--- config.mk ---
export PLATFORM = ihp-sg13g2
export DESIGN_NAME = bsg_source_sync_rx_token_return
export DESIGN_NICKNAME = d
export VERILOG_FILES = /design/src/rtl/bsg_source_sync_rx_token_return.sv
export SDC_FILE = /design/constraint.sdc
export NUM_CORES = 1
export LEC_CHECK = 0
export BUFFER_PORTS_ARGS = -buffer_cell sg13g2_buf_1
export CAP_MARGIN = 25
export CELL_PAD_IN_SITES_DETAIL_PLACEMENT = 1
export CELL_PAD_IN_SITES_GLOBAL_PLACEMENT = 1
export CORE_MARGIN = 25
export CORE_UTILIZATION = 43
export CTS_CLUSTER_DIAMETER = 120
export DETAILED_ROUTE_END_ITERATION = 8
export PLACE_DENSITY_LB_ADDON = 0.1
export SLEW_MARGIN = 20
export SYNTH_ARGS = -nofsm -noshare
export SYNTH_HDL_FRONTEND = slang
export SYNTH_SLANG_ARGS = --single-unit
--- constraint.sdc ---
create_clock -name clk_i -period 1.3 [get_ports clk_i]
set_input_delay 0.065 -clock clk_i [delete_from_list [all_inputs] [get_ports clk_i]]
set_output_delay 0.065 -clock clk_i [all_outputs]
set_load 0.02 [all_outputs]
--- src/rtl/bsg_source_sync_rx_token_return.sv ---
// Receive-side buffer for a source-synchronous channel. It buffers incoming words, returns
// credits as a decimated toggling token, and generates the 0-1-0 token-reset waveform.
module bsg_source_sync_rx_token_return #(
  parameter int unsigned channel_width_p                 = 8,
  parameter int unsigned lg_start_credits_p              = 5,
  parameter int unsigned lg_credit_to_token_decimation_p = 3,
  parameter int unsigned token_hold_cycles_p             = 4
) (
  input  logic                       clk_i,
  input  logic                       reset_n_i,
  input  logic                       v_i,
  input  logic [channel_width_p-1:0] data_i,
  output logic                       v_o,
  output logic [channel_width_p-1:0] data_o,
  input  logic                       yumi_i,
  output logic                       token_o,
  input  logic                       token_reset_req_i,
  output logic                       token_reset_busy_o,
  output logic                       overflow_o
);

  localparam int unsigned W     = channel_width_p;
  localparam int unsigned DEPTH = 1 << lg_start_credits_p;
  localparam int unsigned PTR_W = lg_start_credits_p + 1;
  localparam int unsigned CNT_W = lg_credit_to_token_decimation_p;
  localparam int unsigned PH_W  = (token_hold_cycles_p > 1) ? $clog2(token_hold_cycles_p) : 1;

  typedef enum logic [1:0] {RUN, RST_LO1, RST_HI, RST_LO2} state_e;

  state_e             state_q, state_d;
  logic [PTR_W-1:0]   wr_q, wr_d, rd_q, rd_d;
  logic [CNT_W-1:0]   cnt_q, cnt_d;
  logic [PH_W-1:0]    ph_q, ph_d;
  logic               token_q, token_d;
  logic               v_q, v_d;
  logic               ovf_q, ovf_d;
  logic               busy_q, busy_d;
  logic [W-1:0]       mem_q [DEPTH];
  logic               run, full, enq, deq, ph_done;

  assign run     = (state_q == RUN);
  assign full    = (wr_q[PTR_W-1] != rd_q[PTR_W-1]) &&
                   (wr_q[PTR_W-2:0] == rd_q[PTR_W-2:0]);
  assign deq     = run && yumi_i && v_q;
  // A full FIFO still accepts a word when the head leaves in the same cycle.
  assign enq     = run && v_i && (!full || deq);
  assign ph_done = (ph_q == PH_W'(token_hold_cycles_p - 1));

  // Next-state: FIFO pointers, credit counter, token line and reset sequencer.
  always_comb begin
    state_d = state_q;
    wr_d    = wr_q;
    rd_d    = rd_q;
    cnt_d   = cnt_q;
    ph_d    = ph_q;
    token_d = token_q;
    ovf_d   = ovf_q;
    case (state_q)
      RUN: begin
        if (enq) wr_d = wr_q + PTR_W'(1);
        if (deq) begin
          rd_d  = rd_q + PTR_W'(1);
          cnt_d = cnt_q + CNT_W'(1);
          if (cnt_q == '1) token_d = ~token_q;
        end
        if (v_i && full && !deq) ovf_d = 1'b1;
        if (token_reset_req_i) begin
          state_d = RST_LO1;
          wr_d    = wr_q;
          rd_d    = wr_q;
          cnt_d   = '0;
          ph_d    = '0;
          token_d = 1'b0;
        end
      end
      RST_LO1: begin
        ph_d = ph_q + PH_W'(1);
        if (ph_done) begin
          state_d = RST_HI;
          ph_d    = '0;
          token_d = 1'b1;
        end
      end
      RST_HI: begin
        ph_d = ph_q + PH_W'(1);
        if (ph_done) begin
          state_d = RST_LO2;
          ph_d    = '0;
          token_d = 1'b0;
        end
      end
      RST_LO2: begin
        ph_d = ph_q + PH_W'(1);
        if (ph_done) begin
          state_d = RUN;
          ph_d    = '0;
          token_d = 1'b0;
        end
      end
      default: state_d = RUN;
    endcase
    v_d    = (state_d == RUN) && (wr_d != rd_d);
    busy_d = (state_d != RUN);
  end

  always_ff @(posedge clk_i or negedge reset_n_i) begin
    if (!reset_n_i) begin
      state_q <= RUN;
      wr_q    <= '0;
      rd_q    <= '0;
      cnt_q   <= '0;
      ph_q    <= '0;
      token_q <= 1'b0;
      v_q     <= 1'b0;
      ovf_q   <= 1'b0;
      busy_q  <= 1'b0;
    end else begin
      state_q <= state_d;
      wr_q    <= wr_d;
      rd_q    <= rd_d;
      cnt_q   <= cnt_d;
      ph_q    <= ph_d;
      token_q <= token_d;
      v_q     <= v_d;
      ovf_q   <= ovf_d;
      busy_q  <= busy_d;
    end
  end

  // Storage needs no reset; contents are only observed behind v_o.
  always_ff @(posedge clk_i) begin
    if (enq) mem_q[wr_q[PTR_W-2:0]] <= data_i;
  end

  assign data_o             = mem_q[rd_q[PTR_W-2:0]];
  assign v_o                = v_q;
  assign token_o            = token_q;
  assign token_reset_busy_o = busy_q;
  assign overflow_o         = ovf_q;

`ifndef SYNTHESIS
  always @(posedge clk_i) begin
    if (reset_n_i && yumi_i && !v_q && !busy_q)
      $error("bsg_source_sync_rx_token_return: yumi_i asserted while v_o=0");
  end
`endif

endmodule

# ---- After elaboration in Yosys (flattened, before gate mapping)
# Memories as Yosys holds them, arrays and structs flattened.
# Index checks and enable logic that the tools add are counted.
# W data, S select, Z words.
dict set report classes {
  n_addsub 4
  eq_ne 13
  mux 24
  bitwise_logic 1
  reduce_logical 20
}
# cell n
set op_table {}
lappend op_table {{$mux W6} 6}
lappend op_table {{$add A6 B1 Y6 const B} 2}
lappend op_table {{$mux W2} 6}
lappend op_table {{$logic_and A1 B1 Y1} 8}
lappend op_table {{$pmux W2 S4} 1}
lappend op_table {{$mux W1} 7}
lappend op_table {{$eq A2 B2 Y1 const B} 3}
lappend op_table {{$mux W3} 2}
lappend op_table {{$ne A3 B2 Y1 const B} 2}
lappend op_table {{$ne A6 B6 Y1} 1}
lappend op_table {{$eq A5 B5 Y1} 1}
lappend op_table {{$logic_not A2 Y1} 2}
lappend op_table {{$ne A2 B2 Y1 const B} 2}
lappend op_table {{$pmux W2 S2} 1}
lappend op_table {{$reduce_and A2 Y1} 2}
lappend op_table {{$reduce_and A4 Y1} 1}
lappend op_table {{$reduce_bool A2 Y1} 2}
lappend op_table {{$add A3 B1 Y3 const B} 1}
lappend op_table {{$eq A3 B3 Y1 const B} 1}
lappend op_table {{$pmux W1 S3} 1}
lappend op_table {{$reduce_or A3 Y1} 1}
lappend op_table {{$add A2 B1 Y2 const B} 1}
lappend op_table {{$eq A2 B1 Y1 const B} 1}
lappend op_table {{$logic_not A1 Y1} 2}
lappend op_table {{5 further kinds} 5}
dict set report word_totals {
  reg_bits 23
  ramBits 256
  out_inout_bits 12
  wordCells 72
  mem_count 1
}
# memory depth word_bits rd rd_clocked_by_memory_dff write_ports line
set mem_list {}
lappend mem_list {mem_q 32 8 1 0 1 38} ;# logic [W-1:0] mem_q [DEPTH];

# ---- Logic depth before layout (Yosys ltp)
# Gate-level depths: netlist of the first run.
dict set report depth {
  ltp_word 10
  ltp_mapped 10
  mapped_depth_nobuf 7
}

# ---- Worst setup path before layout of the first run
# OpenSTA, ideal clock, no wires.
dict set report synth_path {
  kind {flip-flop to flip-flop}
  from {reg v_q, in the netlist v_o}
  to {mem mem_q[1][0] (netlist name)}
  setup_time_ns 0.122
  arrival_time_ns 1.309
  slack_ns -0.131
  path_stages_with_launch 11
  n_path_buf 4
  period_less_slack_ns 1.431
  path_cell_list {dfrbpq_1 -> and2_1 -> buf_1 -> nor3_2 -> nand2_2 -> nand4_1 -> buf_4 -> buf_8 -> nor3_2 -> buf_8 -> mux2_1}
}
dict set report synth_between {
  elab_chain_len 5
}
# element line
set synth_lines {}
lappend synth_lines {{start: declaration} 35} ;# logic v_q, v_d;
lappend synth_lines {{start signal: assignment} 124} ;# v_q <= v_d;
lappend synth_lines {{$logic_and A1 B1 Y1} 44} ;# assign deq = run && yumi_i && v_q;
lappend synth_lines {{$logic_or A1 B1 Y1} 46} ;# assign enq = run && v_i && (!full || deq);
lappend synth_lines {{$logic_and A1 B1 Y1} 46}
lappend synth_lines {{$mux W1} 132} ;# if (enq) mem_q[wr_q[PTR_W-2:0]] <= data_i;
lappend synth_lines {{$mux W1 (not written as such)} 132}
lappend synth_lines {{end: declaration} 38}
# Every way passes these cells.

# ---- Worst setup path after layout of the first run
dict set report layout_path {
  from {reg rd_q[2]}
  to {out data_o[7]}
}
dict set report layout_between {
  elab_chain_len 1
}
# element line
set layout_lines {}
lappend layout_lines {{start: declaration} 31} ;# logic [PTR_W-1:0] wr_q, wr_d, rd_q, rd_d;
lappend layout_lines {{start signal: assignment} 120} ;# rd_q <= rd_d;
lappend layout_lines {{$mem_v2 Z32 W8} n/a}
lappend layout_lines {{end: declaration} 14} ;# output logic [channel_width_p-1:0] data_o,
# Every way passes these cells.

==> flow_summary.toml, run 1 <==
[floorplan]
die_y_um = 291
nWellTaps = 0
die_w_um = 291
core-area_mm2 = 0.0572
dieArea_mm2 = 0.0846
start_util_pct = 43.6
rows = 63
io_pins = 25

[sta]
tns_ns = -44.00
period_needed_ns = 1.68
fin_worst_skew_ns = 0.0197
setup_viol = 270
finalCritPeriodShare_pct = 129
rsz0062_at_grt = "true"
setup_ws_ns = -0.380
drv_fanout = 0
slew_violations = 0
tightestPinTransition_ns = 0.355
clock.fmax_mhz = 595
hold_violations = 0
max_slew_margin_pct = 85.8

[worst_setup_path]
crit_chain = "buf_8 -> buf_8 -> buf_16 -> buf_16 -> mux4_1 -> mux4_1 -> mux2_1 -> buf_8"
critPathLaunchType = "flop"
rr_worst_depth = 11
crit_path_end_kind = "primary output"
arrival_ns = 1.61
cp_data_required_time_ns = 1.24
critPathKind = "reg2out"
critPathMaxFanout = 8
slowest_stage = "mux4_1"
path_common_cell = "buf_8"
max_stage_delay_ns = 0.30

[routing]
vias_per_cell = 5.97
wire_per_inst_um = 35.6
metal4WireLength_um = 210
drc_errors = 0
drt_first_pass_iters = 4
drt-metal2-wl_um = 27900
routed_wl_um = 50700
drtIter0Drc = 368
vias = 8507
postRouteAntennaNets = 0
metal3_length_um = 22500

[outcome]
failed_checks = "negative setup slack"
status = "finished, violations left"

[yosys]
ys_seq_elements = 279
ys_seq_area_share_pct = 54.8
synthCells = 945
yosys_warnings = 1
syn_area_mm2 = 0.0249
postSynthAreaPerCell_um2 = 26.4
synth_cell_types = 33

[placed_design]
dp_cells = 1347
port_buffers = 24
pre_cts_ws_ns = -0.319
gp_congestion = 0.465
placed_area_mm2 = 0.0285
hpwlAfterDp_um = 37200

[power]
p_int_mw = 21.7
combPwrFrac_pct = 23.1
powerDensity_mw_per_mm2 = 861
leakage_nw = 1730
p_sw_share_pct = 20.3
power_mw = 27.2
switching_power_mw = 5.53
seqPwrFrac_pct = 49.0
ir_drop_uv = 9660
pwr-share-clk_pct = 27.9

[clock_network]
cts_buffers = 44
worstSkewPairLatency_ns = 0.32
cts_tree = "built"
clockRootBuffer = "buf_8"
h-tree-depth = 3
clk_pin_slew_worst_paths_ns = 0.03
clockBufferDepth = 3
numClockSinks = 279

[job]
cap_violations = 0

[global_routing]
grt_usage_pct = 7.85
grt_first_pass_wirelength_um = 75700
antenna_found_initial = 0
grt.busiest_layer = "Metal2"
grt_max_degree = 9
grt.metal2_usage_pct = 19.3
grt.metal3_usage_pct = 12.8
overflow = 0
first_global_vias = 9715
use_metal4_pct = 0

[final_layout]
area_growth_pct = 26.8
final_nets = 1433
nFillCells = 3243
diodes = 0
postLayoutCellArea_mm2 = 0.0316
drive_above_1_share_pct = 16.2
stdcell_count = 1424

[worst_hold_path]
hp-class = "in2reg"
hold_depth = 2
==> cell families (layout without fill, tap and decap cells) <==
group,Yosys count,count (layout),synth area share (%)
muxes,348,348,31.6
DFF,279,279,54.8
and+or+nand+nor,132,132,5.47
buffers and inverters,121,345,5.11
AOI/OAI and AO/OA,46,46,1.89
xor gates and xnor gates,18,18,1.05
other,1,256,0.0291
==> synthesized netlist by cell type, drive strengths merged <==
library cell / n / share of area (%)
and4: 3 / 0.17
mux4: 79 / 12
and3: 1 / 0.051
inv: 6 / 0.13
nor3: 20 / 1.0
nand4: 10 / 0.44
dfrbpq: 279 / 55
or2: 4 / 0.15
xor2: 13 / 0.76
nand2: 16 / 0.48
nand3: 26 / 0.95
nor2b: 5 / 0.18
tiehi: 1 / 0.029
xnor2: 5 / 0.29
and2: 8 / 0.29
nand2b: 8 / 0.29
mux2: 269 / 20
nor4: 13 / 0.83
a221oi: 3 / 0.17
nor2: 16 / 0.48
or4: 2 / 0.12
a21oi: 14 / 0.51
a22oi: 7 / 0.30
buf: 115 / 5.0
a21o: 7 / 0.36
o21ai: 15 / 0.55
==> final cells by class <==
cell class                      instances  area [µm²]  area share [%]
Clock buffer                           49        2030            6.41
Clock inverter                          1        5.44          0.0172
Inverter                                6        38.1           0.121
Multi-Input combinational cell        544       10100            31.9
Sequential cell                       279       13700            43.3
Tie cell                              256        1860            5.88
Timing Repair Buffer                  289        3920            12.4
==> placed cells by master, fill, tap and decap left out, drive strengths merged, types with 10 or more instances in the layout <==
cell type / instances
xor2: 13
o21ai: 15
nand2: 16
buf: 336
mux4: 79
tiehi: 256
nor2: 16
dfrbpq: 279
mux2: 269
a21oi: 14
nor4: 13
nor3: 20
nand4: 10
nand3: 26
==> layer usage <==
| metal | share of wire, % | up-vias |
|---|---|---|
| Metal5 | 0.085 | - |
| Metal4 | 0.41 | 2 |
| Metal3 | 44 | 56 |
| Metal2 | 55 | 3978 |
| Metal1 | - | 4471 |
==> critical path, delay by kind of cell (launching register included) <==
| kind | cells | cell delay (ns) |
|---|---|---|
| muxes | 3 | 0.68 |
| DFF | 1 | 0.19 |
| buffers and inverters | 5 | 0.42 |
==> power by group through the flow <==
stage                     Combinational, mW  Clock (mW)  Sequential [mW]
after floorplan                        3.96           0             13.3
after global placement                 5.62           0             13.4
after detailed placement               5.68           0             13.5
after CTS                              6.18        7.66             13.4
after global routing                   6.69        7.99             13.4
final                                  6.29        7.59             13.4
==> what timing repair did <==
| item | 4_1_cts | 5_1_grt |
|---|---|---|
| pin swaps | 13 | 21 |
| setup buffers | 21 | 15 |
| gates resized for setup | 86 | 26 |
| endpoints found under the hold margin | 4 | 0 |
| setup endpoints to repair | 267 | 271 |
| hold buffers | 2 | 0 |
==> worst paths after layout <==
check                           startpoint      endpoint  slack [ns]
worst min-delay path             data_i[2]  mem_q[23][2]        0.08
worst min register to register  overflow_o    overflow_o        0.31
worst max register to register     rd_q[2]           v_o       -0.26
worst max-delay path               rd_q[2]     data_o[7]       -0.38
max in group asynchronous        reset_n_i    state_q[0]        0.63
min in group asynchronous        reset_n_i    overflow_o        0.36
==> per-stage QoR <==
stage	util, %	hold WS (ns)
3_3_place_gp	49.9	0.274
4_1_cts	55.0	0.0559
5_1_grt	55.3	0.0731
6_report	55.3	0.0833
3_5_place_dp	49.9	0.299
2_1_floorplan	-	0.162
==> state kept, by name, indices dropped and copies added, names as in the netlist <==
signal / flops
cnt_q: 3
mem_q: 256
overflow_o: 1
ph_q: 2
rd_q: 6
state_q: 2
token_o: 1
token_reset_busy_o: 1
v_o: 1
wr_q: 6
(Power assumes the default switching activity.)
==> inputs of run 2 (changes only) <==
CORE_ASPECT_RATIO = 1.25   (was unset)
GPL_TIMING_DRIVEN = 0   (was unset)
clock period = 2.1 ns   (was 1.3 ns; I/O delays follow)
==> run 2 against run 1 <==
The flow now finishes without violations. First-iteration DRC count increased by 21%. Via count decreased by 1.0%. Non-clock buffer count decreased by 97. Critical endpoint is now mem_q[1][1]. Highest routed layer unchanged.
==> flow_summary.toml, run 2 (same netlist as run 1, synthesis figures left out) <==
[outcome]
status = "finished clean"

[global_routing]
grt_usage_pct = 8.94
overflow = 0
grt_max_degree = 9
first_global_vias = 9292
antenna_found_initial = 0
grt_first_pass_wirelength_um = 81100

[power]
power_mw = 16.5
leakage_nw = 1790
ir_drop_uv = 5060
powerDensity_mw_per_mm2 = 552

[worst_setup_path]
r2r-start = "wr_q[2]"
rr_worst_depth = 12
r2r_setup_slack_ns = 0.13
critPathMaxFanout = 8
critPathKind = "reg2reg"
critPathLaunchType = "flop"
r2r_end = "mem_q[1][1]"
crit_path_end_kind = "flop"
cp_data_required_time_ns = 2.29
arrival_ns = 2.16

[floorplan]
die_y_um = 319
dieArea_mm2 = 0.0847
io_pins = 25
nWellTaps = 0
die_w_um = 265
rows = 70
core-area_mm2 = 0.0568
start_util_pct = 43.9

[placed_design]
pre_cts_ws_ns = -0.613
gp_congestion = 0.484
placed_area_mm2 = 0.0273
port_buffers = 14
hpwlAfterDp_um = 42300
dp_cells = 1276

[sta]
max_slew_margin_pct = 81.5
fin_worst_skew_ns = 0.00944
setup_viol = 0
hold_violations = 0
slew_violations = 0
tns_ns = 0
drv_fanout = 0
clock.fmax_mhz = 507
finalCritPeriodShare_pct = 93.9
period_needed_ns = 1.97
setup_ws_ns = 0.127
tightestPinTransition_ns = 0.464

[routing]
metal4WireLength_um = 1810
vias_per_cell = 6.34
postRouteAntennaNets = 0
drt-metal2-wl_um = 30700
vias = 8419
metal3_length_um = 24700
wire_per_inst_um = 43.1
drc_errors = 0
routed_wl_um = 57200
drtIter0Drc = 445
top_layer_used = "Metal5"
drt_first_pass_iters = 4

[clock_network]
worstSkewPairLatency_ns = 0.32
clockBufferDepth = 3
cts_buffers = 44
clk_pin_slew_worst_paths_ns = 0.03
numClockSinks = 279
h-tree-depth = 3
cts_tree = "built"
cts_hold_buf = 0
clockRootBuffer = "buf_8"

[final_layout]
largest_reg_flops = 256
final_cell_mix = "279 x dfrbpq_1, 266 x mux2_1, 256 x tiehi, 101 x buf_1, 79 x mux4_1"
final_nets = 1336
drive_above_1_share_pct = 12.2
area_growth_pct = 20.0
stdcell_count = 1327
mostFrequentLayoutCell = "dfrbpq_1"
diodes = 0
postLayoutCellArea_mm2 = 0.0299

[job]
cap_violations = 0

[worst_hold_path]
hold_end = "mem_q[21][5]"
min_from = "data_i[5]"
hold_depth = 2
hp-class = "in2reg"
## run 2: per-layer routing
metal | track usage [%] | up-vias
Metal5 | 0 | -
Metal4 | 0.394 | 2
Metal3 | 14.0 | 110
Metal2 | 22.1 | 4012
Metal1 | - | 4295
## run 2: per-stage QoR
step	utilization [%]	hold slack, ns
detailed placement	48.2	0.281
global route	52.7	0.00721
finish	52.7	0.0354
floorplan	-	0.202
CTS	52.5	0.00592
global placement	47.4	0.275
## run 2: how the worst max path moves through the flow
stage	start	endpoint	slack [ns]	cells past startpoint
after floorplan	rd_q[2]	data_o[0]	0.64	6
after global routing	rd_q[2]	data_o[3]	-0.004	10
final	wr_q[2]	mem_q[1][1]	0.13	12
after global placement	rd_q[2]	data_o[2]	-0.009	7
after CTS	rd_q[0]	data_o[2]	0.004	10
after detailed placement	rd_q[2]	data_o[3]	-0.61	10
## run 2: what timing repair did
action,CTS,global route
setup buffers,1,1
endpoints found under the setup margin,9,75
gates resized for setup,79,17
pin swaps,1,1
## run 2: area by class of cell
cell class	instances	area (µm²)
plain buffers	114	1380
clock buffers	49	2030
clock inverters	1	5.44
fillers	3260	26900
inverters	6	32.7
multi-input cells	544	9990
flip-flops and latches	279	13700
tie cells	256	1860
repair buffers	78	947
## run 2: report_power, final
| part | total [mW] | internal, mW | switching (mW) |
|---|---|---|---|
| clock network | 4.73 | 3.07 | 1.66 |
| registers | 8.24 | 8.04 | 0.202 |
| logic | 3.56 | 1.96 | 1.60 |
| total | 16.5 | 13.1 | 3.46 |
## run 2: worst max-delay path, stage by stage, from the launching register on
cell	delay, ns
dfrbpq_1	0.19
buf_8	0.08
buf_1	0.20
xor2_1	0.21
nor3_2	0.10
nand2_2	0.05
nand4_1	0.12
buf_4	0.14
buf_8	0.09
buf_1	0.18
nor3_2	0.16
buf_8	0.14
mux2_1	0.17
==> inputs of run 3 (changes only) <==
clock period = 1.6 ns   (was 2.1 ns; I/O delays follow)
==> run 3 against run 2 <==
The run now ends with negative setup slack unresolved. Die area is the same. Global-route usage is 0.069 points higher. Sequential share of layout area fell by 2.1 points. Total power is 36% higher. Combinational power rose by 53%. Flip-flop and latch count unchanged. Worst setup slack got worse by 0.35 ns. Cell area rose by 4.8%. Via count increased by 2.3%. Count of clock-buffer cells in the layout stayed put. Register-to-register slack lost 0.28 ns. Critical path type is now reg2out. Highest routed layer is now Metal4.
==> flow_summary.toml, run 3 (same netlist as run 1, synthesis figures left out) <==
[final_layout]
drive_above_1_share_pct = 15.0
area_growth_pct = 25.7
mostFrequentLayoutCell = "dfrbpq_1"
final_util_pct = 55.2
final_nets = 1370
final_cell_mix = "276 x dfrbpq_1, 263 x mux2_1, 256 x tiehi, 107 x buf_1, 79 x mux4_1"
largest_reg_flops = 256
diodes = 0

[worst_setup_path]
r2r_end = "mem_q[1][1]"
crit_chain = "buf_16 -> buf_16 -> buf_16 -> buf_16 -> buf_1 -> buf_8 -> mux4_1 -> mux4_1 -> mux2_2 -> buf_8"
rr_worst_depth = 14
arrival_ns = 1.74
max_stage_delay_ns = 0.25
r2r_setup_slack_ns = -0.15
critPathLaunchType = "flop"
slowest_stage = "mux4_1"
critPathMaxFanout = 7
cp_data_required_time_ns = 1.52
r2r-start = "rd_q[2]"
crit_path_end_kind = "primary output"
critPathKind = "reg2out"
path_common_cell = "buf_16"

[floorplan]
rows = 70
nWellTaps = 0
io_pins = 25
die_w_um = 265
die_y_um = 319
start_util_pct = 43.9
core-area_mm2 = 0.0568
dieArea_mm2 = 0.0847

[sta]
finalCritPeriodShare_pct = 114
setup_viol = 243
tns_ns = -23.81
setup_ws_ns = -0.219
rsz0062_at_grt = "true"
max_slew_margin_pct = 81.6
drv_fanout = 0
hold_violations = 0
period_needed_ns = 1.82
clock.fmax_mhz = 550
fin_worst_skew_ns = 0.00849
tightestPinTransition_ns = 0.463
slew_violations = 0

[routing]
vias = 8616
routed_wl_um = 58000
drt_first_pass_iters = 4
postRouteAntennaNets = 0
drtIter0Drc = 412
wire_per_inst_um = 42.6
drc_errors = 0
vias_per_cell = 6.33

[placed_design]
hpwlAfterDp_um = 42300
gp_congestion = 0.484
port_buffers = 14

[global_routing]
grt_max_degree = 9
grt_first_pass_wirelength_um = 82000
first_global_vias = 9374
overflow = 0
antenna_found_initial = 0
grt_usage_pct = 9.01

[outcome]
status = "finished, violations left"
failed_checks = "negative setup slack"

[worst_hold_path]
hold_depth = 2
hp-class = "in2reg"
min_from = "data_i[4]"
hold_end = "mem_q[21][4]"

[power]
powerDensity_mw_per_mm2 = 717
leakage_nw = 1740
ir_drop_uv = 18200

[clock_network]
clockBufferDepth = 3
worstSkewPairLatency_ns = 0.32
clk_pin_slew_worst_paths_ns = 0.03
clockRootBuffer = "buf_8"
numClockSinks = 279
cts_buffers = 44
h-tree-depth = 3
cts_tree = "built"

[job]
cap_violations = 0
run 3: metrics by stage:
stage / instances / power (mW) / setup slack [ns] / cell area [µm²] / hold WS [ns]
finish: 1361 / 22.5 / -0.219 / 31400 / 0.0377
global route: 1361 / 23.1 / -0.336 / 31400 / 0.00769
CTS: 1347 / 22.4 / -0.271 / 31000 / 0.00470
detailed placement: 1276 / 15.2 / -1.09 / 27300 / 0.281
global placement: 1214 / 15.0 / -0.484 / 26900 / 0.275
floorplan: 1200 / 14.0 / 0.168 / 26800 / 0.177
run 3: final cells by class:
class                      count  area (µm²)
sequential                   279       13700
clock buffer                  49        2030
timing repair buffer         115        1860
inverter                       6        32.7
buffer                       111        1840
multi-input combinational    544       10100
tie                          256        1860
fill                        3161       25400
clock inverter                 1        5.44
run 3: routing by layer:
layer   wire [µm]  global-route usage [%]  vias to the layer above
Metal3      24900                    14.1                      123
Metal4       1490                   0.177                        0
Metal5          0                       0                        -
Metal2      31600                    22.5                     4125
Metal1          -                       -                     4368
run 3: critical path, delay by kind of cell (launching register included):
family	cells	cell delay, ns
muxes	3	0.66
buffers and inverters	7	0.55
DFF	1	0.21
run 3: how the worst max path moves through the flow:
stage          cells past startpoint        end     from
5_1_grt                            9  data_o[3]  rd_q[2]
2_1_floorplan                      6  data_o[0]  rd_q[2]
3_5_place_dp                      10  data_o[3]  rd_q[2]
3_3_place_gp                       7  data_o[2]  rd_q[2]
4_1_cts                            9  data_o[3]  rd_q[2]
6_report                          10  data_o[0]  rd_q[2]
run 3: where the power goes:
group | internal [mW] | switching [mW]
clock | 4.03 | 2.18
sequential | 10.6 | 0.275
combinational | 3.18 | 2.26
total | 17.8 | 4.71
run 3: timing repair:
item | 4_1_cts | 5_1_grt
endpoints found under the setup margin | 267 | 268
resized for setup | 181 | 39
hold buffers | 3 | 0
setup buffers | 21 | 15
pin swaps | 8 | 14
endpoints found under the hold margin | 5 | 0
